<file path="config.mk">
export PLATFORM = asap7
export DESIGN_NAME = nfc_atom_ca_latch
export DESIGN_NICKNAME = d
export VERILOG_FILES = /design/src/rtl/nfc_atom_ca_latch.sv
export SDC_FILE = /design/constraint.sdc
export NUM_CORES = 1
export LEC_CHECK = 0
export BUFFER_PORTS_ARGS = -buffer_cell BUFx2_ASAP7_75t_R
export CAP_MARGIN = 20
export CORE_MARGIN = 2
export CORE_UTILIZATION = 59
export CORNER = WC
export CTS_CLUSTER_DIAMETER = 5
export DETAILED_ROUTE_END_ITERATION = 10
export PLACE_DENSITY = 0.87
export SETUP_SLACK_MARGIN = 2.0
export SLEW_MARGIN = 20
export SYNTH_ARGS = -nofsm -noshare
export SYNTH_HDL_FRONTEND = slang
export SYNTH_SLANG_ARGS = --single-unit
</file>
<file path="constraint.sdc">
# times in ps, capacitances in fF
create_clock -name iSystemClock -period 1400 [get_ports iSystemClock]
set_clock_uncertainty 15 [all_clocks]
set_input_delay 140 -clock iSystemClock [delete_from_list [all_inputs] [get_ports iSystemClock]]
set_output_delay 140 -clock iSystemClock [all_outputs]
set_load 1 [all_outputs]
</file>
<file path="src/rtl/nfc_atom_ca_latch.sv">
// Command/address latch engine: serialises up to five CLE/ALE bytes onto the NAND pins.
// Optional CE-held postamble before completion is enabled by NFC_CA_LATCH_POSTAMBLE_EN.
module nfc_atom_ca_latch #(
  parameter int unsigned NumberOfWays    = 4,
  parameter int unsigned CommandBit      = 6,
  parameter int unsigned WPCycles        = 2,
  parameter int unsigned WHCycles        = 2,
  parameter int unsigned PostambleCycles = 3
) (
  input  logic                    iSystemClock,
  input  logic                    iReset,
  input  logic [7:0]              iACG_Command,
  input  logic [NumberOfWays-1:0] iACG_TargetWay,
  input  logic [15:0]             iACG_NumOfData,
  input  logic                    iACG_CASelect,
  input  logic [39:0]             iACG_CAData,
  output logic                    oACG_Ready,
  output logic                    oACG_LastStep,
  output logic [NumberOfWays-1:0] oPO_CE_n,
  output logic                    oPO_CLE,
  output logic                    oPO_ALE,
  output logic                    oPO_WE_n,
  output logic [7:0]              oPO_DQ,
  output logic                    oPO_DQOE
);

`ifdef NFC_CA_LATCH_POSTAMBLE_EN
  typedef enum logic [2:0] {StIdle, StSetup, StWeLow, StWeHigh, StPost, StDone} state_e;
  localparam logic [3:0] PostLoad = 4'(PostambleCycles - 1);
`else
  typedef enum logic [2:0] {StIdle, StSetup, StWeLow, StWeHigh, StDone} state_e;
`endif

  localparam logic [3:0] WpLoad = 4'(WPCycles - 1);
  localparam logic [3:0] WhLoad = 4'(WHCycles - 1);

  state_e                  stateQ, stateD;
  logic [3:0]              timerQ, timerD;
  logic [2:0]              byteCntQ, byteCntD;
  logic [NumberOfWays-1:0] wayQ, wayD;
  logic                    caSelQ, caSelD;
  logic [39:0]             dataQ, dataD;
  logic [2:0]              effCount;

  logic                    readyD, lastStepD, cleD, aleD, weND, dqoeD;
  logic [NumberOfWays-1:0] ceND;
  logic [7:0]              dqD;

  logic unusedCommand;
  assign unusedCommand = ^iACG_Command;

  always_comb begin
    effCount = iACG_NumOfData[2:0];
    if (iACG_NumOfData == 16'd0) begin
      effCount = 3'd1;
    end else if (iACG_NumOfData > 16'd5) begin
      effCount = 3'd5;
    end
  end

  always_comb begin
    stateD   = stateQ;
    timerD   = timerQ;
    byteCntD = byteCntQ;
    wayD     = wayQ;
    caSelD   = caSelQ;
    dataD    = dataQ;
    case (stateQ)
      StIdle: begin
        if (iACG_Command[CommandBit]) begin
          stateD   = StSetup;
          timerD   = 4'd0;
          byteCntD = effCount;
          wayD     = iACG_TargetWay;
          caSelD   = iACG_CASelect;
          dataD    = iACG_CAData;
        end
      end
      StSetup: begin
        stateD = StWeLow;
        timerD = WpLoad;
      end
      StWeLow: begin
        if (timerQ == 4'd0) begin
          stateD = StWeHigh;
          timerD = WhLoad;
        end else begin
          timerD = timerQ - 4'd1;
        end
      end
      StWeHigh: begin
        if (timerQ != 4'd0) begin
          timerD = timerQ - 4'd1;
        end else if (byteCntQ > 3'd1) begin
          // Next byte goes out on the same edge WE_n falls.
          stateD   = StWeLow;
          timerD   = WpLoad;
          byteCntD = byteCntQ - 3'd1;
          dataD    = {dataQ[31:0], 8'h00};
        end else begin
          byteCntD = 3'd0;
`ifdef NFC_CA_LATCH_POSTAMBLE_EN
          stateD   = StPost;
          timerD   = PostLoad;
`else
          stateD   = StDone;
          timerD   = 4'd0;
`endif
        end
      end
`ifdef NFC_CA_LATCH_POSTAMBLE_EN
      StPost: begin
        if (timerQ == 4'd0) begin
          stateD = StDone;
        end else begin
          timerD = timerQ - 4'd1;
        end
      end
`endif
      StDone: begin
        stateD = StIdle;
        timerD = 4'd0;
      end
      default: stateD = StIdle;
    endcase
  end

  // Outputs are decoded from the next state so the pins change with the state register.
  always_comb begin
    readyD    = (stateD == StIdle);
    lastStepD = (stateD == StDone);
    ceND      = '1;
    cleD      = 1'b0;
    aleD      = 1'b0;
    weND      = 1'b1;
    dqD       = 8'h00;
    dqoeD     = 1'b0;
    case (stateD)
      StSetup, StWeLow, StWeHigh: begin
        ceND  = ~wayD;
        cleD  = caSelD;
        aleD  = ~caSelD;
        weND  = (stateD != StWeLow);
        dqD   = dataD[39:32];
        dqoeD = 1'b1;
      end
`ifdef NFC_CA_LATCH_POSTAMBLE_EN
      StPost: ceND = ~wayD;
`endif
      default: ;
    endcase
  end

  always_ff @(posedge iSystemClock or posedge iReset) begin
    if (iReset) begin
      stateQ        <= StIdle;
      timerQ        <= 4'd0;
      byteCntQ      <= 3'd0;
      wayQ          <= '0;
      caSelQ        <= 1'b0;
      dataQ         <= 40'd0;
      oACG_Ready    <= 1'b1;
      oACG_LastStep <= 1'b0;
      oPO_CE_n      <= '1;
      oPO_CLE       <= 1'b0;
      oPO_ALE       <= 1'b0;
      oPO_WE_n      <= 1'b1;
      oPO_DQ        <= 8'h00;
      oPO_DQOE      <= 1'b0;
    end else begin
      stateQ        <= stateD;
      timerQ        <= timerD;
      byteCntQ      <= byteCntD;
      wayQ          <= wayD;
      caSelQ        <= caSelD;
      dataQ         <= dataD;
      oACG_Ready    <= readyD;
      oACG_LastStep <= lastStepD;
      oPO_CE_n      <= ceND;
      oPO_CLE       <= cleD;
      oPO_ALE       <= aleD;
      oPO_WE_n      <= weND;
      oPO_DQ        <= dqD;
      oPO_DQOE      <= dqoeD;
    end
  end

endmodule

</file>
==> metrics.txt, run 1 <==
worst-path fanout max=43; Fin Setup TNS=0 ps; Filler Cells Inserted=434; Die Y=13.35 um; CTS resizes=0; Sink Count=73; DR vias=3626; synthesized area=51.57 um2; RSZ-0062 raised after global routing=false; Tmin final=613.9 ps; initial drt markers=183; final WL=1031 um; Worst VDD drop=1.289 mV; Max Cap Violations=0; async set or reset register ratio after synthesis=1.000; Internal=138.8 uW; H-tree depth=3; Fmax=1629 MHz; chip width=13.35 um; critical path class=register to register; Row Count=34; P_leak=0.5143 uW; M3 usage=0.1381; share of layout cells above drive strength 1=0.3627; crit path DAT=668 ps; CTS buffer count=9; critical path endpoint category=register; Die Area=178.2 um2; Tcrit/Tclk final=0.4385; top post-synthesis cells by count=DFFASRHQNx1 (73), INVx1 (59), AO32x1 (35); Pre-Repair DR Iteration Count=4; final instance area=61.50 um2; Clock Pin Slew Worst Setup and Hold Paths=57 ps; I/O pins=89; Slew HR=0.2785; Setup Buffers After CTS=0; Final Hold Vio Count=0; post-route ant nets=0; CP Cell Sequence=AND4x2 -> BUFx2 -> AO32x1 -> OA21x2; Top Usage Layer GRT=M2; final net count=532; vias in the first global route=3306; post-synth cell types=38; Final GP Congestion=0.5564; Worst Setup Start Kind=register; core area=85.26 um2; cells after synthesis=321; # DRC=0; syn_area_per_cell=0.1607 um2; top-count cell post-synth=DFFASRHQNx1; total congestion overflow=0; slowest CP cell=BUFx2; DP Wirelength=765.1 um; Hold WC Path Type=primary input to register; final setup fails=0; PortBufs=81; clk buf depth=2; ant diodes=0; Comb power frac=0.458; post-layout util=0.7213; status=completed; root buf cell=BUFx2; worst slew pin tran=230.9 ps; M2 Use GR=0.1454; routed len/inst=1.931 um; max incr delay on CP=150 ps; setup slack, reg-to-reg=786 ps; Pwr Density=3532 nW/um2; Yosys warning total=1; clock share of power=0.135; Initial Util=0.6048; Seq pwr share=0.407; Synth area leader=DFFASRHQNx1; global-route wire length before repair=1646 um; CTS hold repair buffers=0; Switching Fraction=0.3587; All-Layer GR Usage=0.07077; clock latency on the worst-skew pair=98 ps; register area share after synthesis=0.5366; Slew Viols, Final=0; Post-synth top flop=DFFASRHQNx1; vias per std cell=6.790; CTS tree=built; placed inst area=59.94 um2; Worst EP required=1454 ps; most area-consuming cells after synthesis=DFFASRHQNx1 (54%), AO32x1 (7.9%), INVx1 (5.0%), AO21x2 (4.4%), NOR3x1 (2.8%); net switching power=77.92 uW; M4 Track Usage GR=0.03014; largest net degree at the start of global routing=44; Yosys reg bits=73; Layout area overhead=19.25%; top-area cell type share of the netlist area=0.5366
## layout by cell type, fill, tap and decap left out, types with 2 or more instances in the layout
cell,Yosys,routed
NOR3x1,9,9
NAND2x1,6,6
AO32x1,35,35
AND2x2,5,5
INVx1,59,58
TIEHIx1,1,73
OAI21x1,3,3
AO21x2,22,22
BUFx2,14,93
NOR2x2,2,2
NOR2x1,10,10
AO22x2,8,8
AO221x1,2,2
OR2x2,9,9
OR4x1,4,4
OA21x2,9,9
INVx3,1,3
BUFx8,0,2
AND4x2,2,2
AO21x1,9,9
AO31x2,2,2
DFFASRHQNx1,73,73
OR3x1,5,5
AND3x1,5,5
NAND2x2,3,3
## metal layers
metal  vias up  wire, um
M7           -         0
M6           0         0
M5           0        65
M4          63       120
M3         288       509
M2        1967       335
M1        1308         -
## final cells by class
type                    instances  area (um2)  share of cell area
clock buffers                  13       1.283             0.02086
tie cells                      73       3.193             0.05192
flip-flops and latches         73       27.67              0.4500
inverters                      60       2.683             0.04362
multi-input cells             160       18.28              0.2973
repair buffers                 84       6.138             0.09981
clock inverters                 3      0.2624            0.004267
well taps                      68       1.983             0.03224
## logic make-up (layout without fill, tap and decap cells)
group	count (synthesis)	after routing	share of synthesized area
buffers and inverters	87	160	0.1080
and+or+nand+nor	63	63	0.1334
xor gates and xnor gates	1	1	0.003110
other	1	73	0.0008482
AOI/OAI and AO/OA	96	96	0.2180
DFF	73	73	0.5366
## stage by stage
step                setup slack, ps  power, uW  hold slack, ps  std cells
floorplan                     784.9      181.2           68.55        393
global placement              803.7      186.5           71.90        518
detailed placement            795.6      188.9           77.55        518
CTS                           798.6      217.4           43.40        534
global route                  770.0      225.8           34.91        534
finish                        786.1      217.2           47.24        534
## worst max-delay path: cells and delay by family (launching register included)
family,cells,cell delay [ps]
AOI/OAI and AO/OA,2,113
buffers and inverters,1,150
DFF,1,149
and+or+nand+nor,1,148
## registers in the layout, indices dropped and copies added (netlist names)
name and cells:
oPO_DQOE 1, oACG_LastStep 1, wayQ 4, oPO_WE_n 1, dataQ 40, stateQ 3
oPO_CE_n 4, oPO_CLE 1, oPO_ALE 1, oPO_DQ 8, caSelQ 1, oACG_Ready 1
timerQ 4, byteCntQ 3
## path summary, 6_finish.rpt
check	from	end	cells past startpoint
worst min register to register	timerQ[3]$_DFFE_PP0P_	timerQ[3]$_DFFE_PP0P_	1
worst max register to register	stateQ[2]$_DFF_PP0_	oPO_DQ[6]$_DFF_PP0_	4
worst min-delay path	iACG_CAData[5]	dataQ[5]$_DFFE_PP0P_	2
worst max-delay path	stateQ[2]$_DFF_PP0_	oPO_DQ[6]$_DFF_PP0_	4
min in group asynchronous	iReset	dataQ[8]$_DFFE_PP0P_	2
max in group asynchronous	iReset	byteCntQ[1]$_DFFE_PP0P_	3
## power groups by stage
stage | combinational, uW | sequential [uW] | clock [uW]
floorplan | 93.5 | 87.7 | 0
global placement | 96.9 | 89.6 | 0
detailed placement | 98.8 | 90.1 | 0
CTS | 99.4 | 88.5 | 29.5
global route | 105 | 89.7 | 31.1
finish | 99.5 | 88.4 | 29.3
No activity file was read; power rests on OpenSTA's default activity.
==> run 2: changes to the inputs <==
CORE_UTILIZATION = 50   (was 59)
PLACE_DENSITY = 0.79   (was 0.87)
clock period = 550 ps   (was 1400 ps; I/O delays follow)
==> metrics.txt, run 2 (synthesized netlist as in run 1, its figures left out) <==
status=completed; Sink Count=73 (unchanged); worst slew pin tran=198.1 ps (-32.77 ps); Seq pwr share=0.402 (-0.005); DR vias=3870 (+6.7%); crit path DAT=607 ps (-60 ps); Die Y=14.16 um (+6.0%); CP bufs+invs=0 (-1); clock share of power=0.119 (-0.016); Total Power=553.6 uW (+150%); final setup fails=0 (unchanged); Fin Setup TNS=0 ps (unchanged); global-route wire length before repair=1726 um (+4.9%); chip width=14.16 um (+6.0%); most frequent cells in the layout=BUFx2 (156), DFFASRHQNx1 (73), TIEHIx1 (73); Filler Cells Inserted=499 (+15%); Internal=354.5 uW (+160%); CTS tree=built; R2R Path Start=timerQ[1]$_DFFE_PP0P_; CP Cell Sequence=AND4x2 -> AND5x2 -> NOR2x2 -> AO22x2; final net count=598 (+12%); Worst Setup SP=timerQ[1]$_DFFE_PP0P_; Hold WC Path Type=primary input to async pin; P_leak=0.5802 uW (+13%); # DRC=0 (unchanged); Clock Pin Slew Worst Setup and Hold Paths=51 ps (-6 ps); Comb power frac=0.479 (+0.021); most flop-heavy register=dataQ; Pwr Density=8346 nW/um2 (+140%); CTS resizes=0 (unchanged); ant diodes=0 (unchanged); Layout area overhead=28.64%; dpl ws=32.06 ps (-763.6 ps); final WL=1084 um (+5.1%); total congestion overflow=0 (unchanged); H-tree depth=3 (unchanged); Max Cap Violations=0 (unchanged); Initial Util=0.5112 (-0.09362); Worst EP required=626 ps (-828 ps); min setup slack post-route=18.59 ps (-767.5 ps); Final GP Congestion=0.5552 (-0.22%); CTS buffer count=9 (unchanged); Fmax=1882 MHz (+16%); placed inst area=60.55 um2 (+1.0%); commonest non-fill, non-tap cell in the layout=BUFx2; vias in the first global route=3614 (+9.3%); critical path endpoint category=register; Final Hold Vio Count=0 (unchanged); wl on M2=356 um (+6.3%); Slew HR=0.3809 (+0.1024); largest net degree at the start of global routing=43 (-2.3%); worst-path fanout max=32 (-26%); share of layout cells above drive strength 1=0.4396 (+0.07696); slowest CP cell=DFFASRHQNx1; M4 WL=125 um (+4.2%); Tmin final=531.4 ps (-82.49 ps); post-route ant nets=0 (unchanged); CP top delay family=simple AND/OR/NAND/NOR gates; Largest regs=dataQ x40, oPO_DQ x8; All-Layer GR Usage=0.06617 (-0.004604); max incr delay on CP=119 ps (-31 ps); M3 Wirelength=520 um (+2.2%); routed len/inst=1.795 um (-7.0%); core area=100.9 um2 (+18%); Switching Fraction=0.3587 (about the same); net switching power=198.6 uW (+150%); DP Wirelength=779.2 um (+1.8%); Slew Viols, Final=0 (unchanged); Setup Buffers After CTS=0 (unchanged); Pre-Repair DR Iteration Count=4 (unchanged); RSZ-0062 raised after global routing=false; CTS hold repair buffers=58 (+58); Die Area=200.4 um2 (+12%); I/O pins=89 (unchanged); Worst Setup Start Kind=register; PortBufs=81 (unchanged); Largest register FFs=40 (unchanged); Tcrit/Tclk final=0.9662 (+0.5277); vias per std cell=6.407 (-5.6%); Row Count=37 (+8.8%); top sig layer=M6; clk buf depth=2 (unchanged); final instance area=66.34 um2 (+7.9%); Worst VDD drop=3.568 mV (+180%); clock latency on the worst-skew pair=97 ps (-2 ps); critical path class=register to register; root buf cell=BUFx2; initial drt markers=146 (-20%)
[run 2: final timing paths]
| kind | slack, ps | endpoint | cells after the start |
|---|---|---|---|
| setup / recovery | 19 | dataQ[1]$_DFFE_PP0P_ | 4 |
| hold / removal | 6 | dataQ[27]$_DFFE_PP0P_ | 3 |
| setup reg to reg | 19 | dataQ[1]$_DFFE_PP0P_ | 4 |
| hold reg to reg | 72 | timerQ[3]$_DFFE_PP0P_ | 1 |
| max in group asynchronous | 337 | dataQ[1]$_DFFE_PP0P_ | 4 |
| min in group iSystemClock | 11 | byteCntQ[1]$_DFFE_PP0P_ | 3 |
[run 2: area by class of cell]
cell class	instances	area, um2	area share
sequential	73	27.67	0.4171
multi-input combinational	160	18.28	0.2756
timing repair buffer	150	11.08	0.1670
tie	73	3.193	0.04813
inverter	60	2.683	0.04044
tap	74	2.158	0.03253
clock buffer	12	1.108	0.01670
clock inverter	2	0.1604	0.002418
[run 2: power groups by stage]
| stage | clock network (uW) | registers (uW) | logic (uW) |
|---|---|---|---|
| final | 66.1 | 223 | 265 |
| after CTS | 66.6 | 223 | 264 |
| after floorplan | 0 | 223 | 237 |
| after detailed placement | 0 | 227 | 258 |
| after global placement | 0 | 226 | 253 |
| after global routing | 70.5 | 225 | 279 |
[run 2: per-stage QoR]
step                  util  instances  hold slack [ps]
finish              0.6576        604            5.581
global route        0.6576        604           0.1740
CTS                 0.6547        600           0.5921
detailed placement  0.6002        528            73.58
global placement    0.6002        528            72.91
floorplan                -        393            42.92
[run 2: worst reg2reg max path, stage by stage, from the launching register on]
cell and delay [ps]:
DFFASRHQNx1 119, AND4x2 100, AND5x2 118, NOR2x2 103
AO22x2 72
[run 2: layer usage]
metal | vias to the layer above | GRT usage
M1 | 1438 | -
M2 | 2076 | 0.1407
M3 | 286 | 0.1275
M4 | 68 | 0.02353
M5 | 2 | 0.03493
M6 | 0 | 0
M7 | - | 0
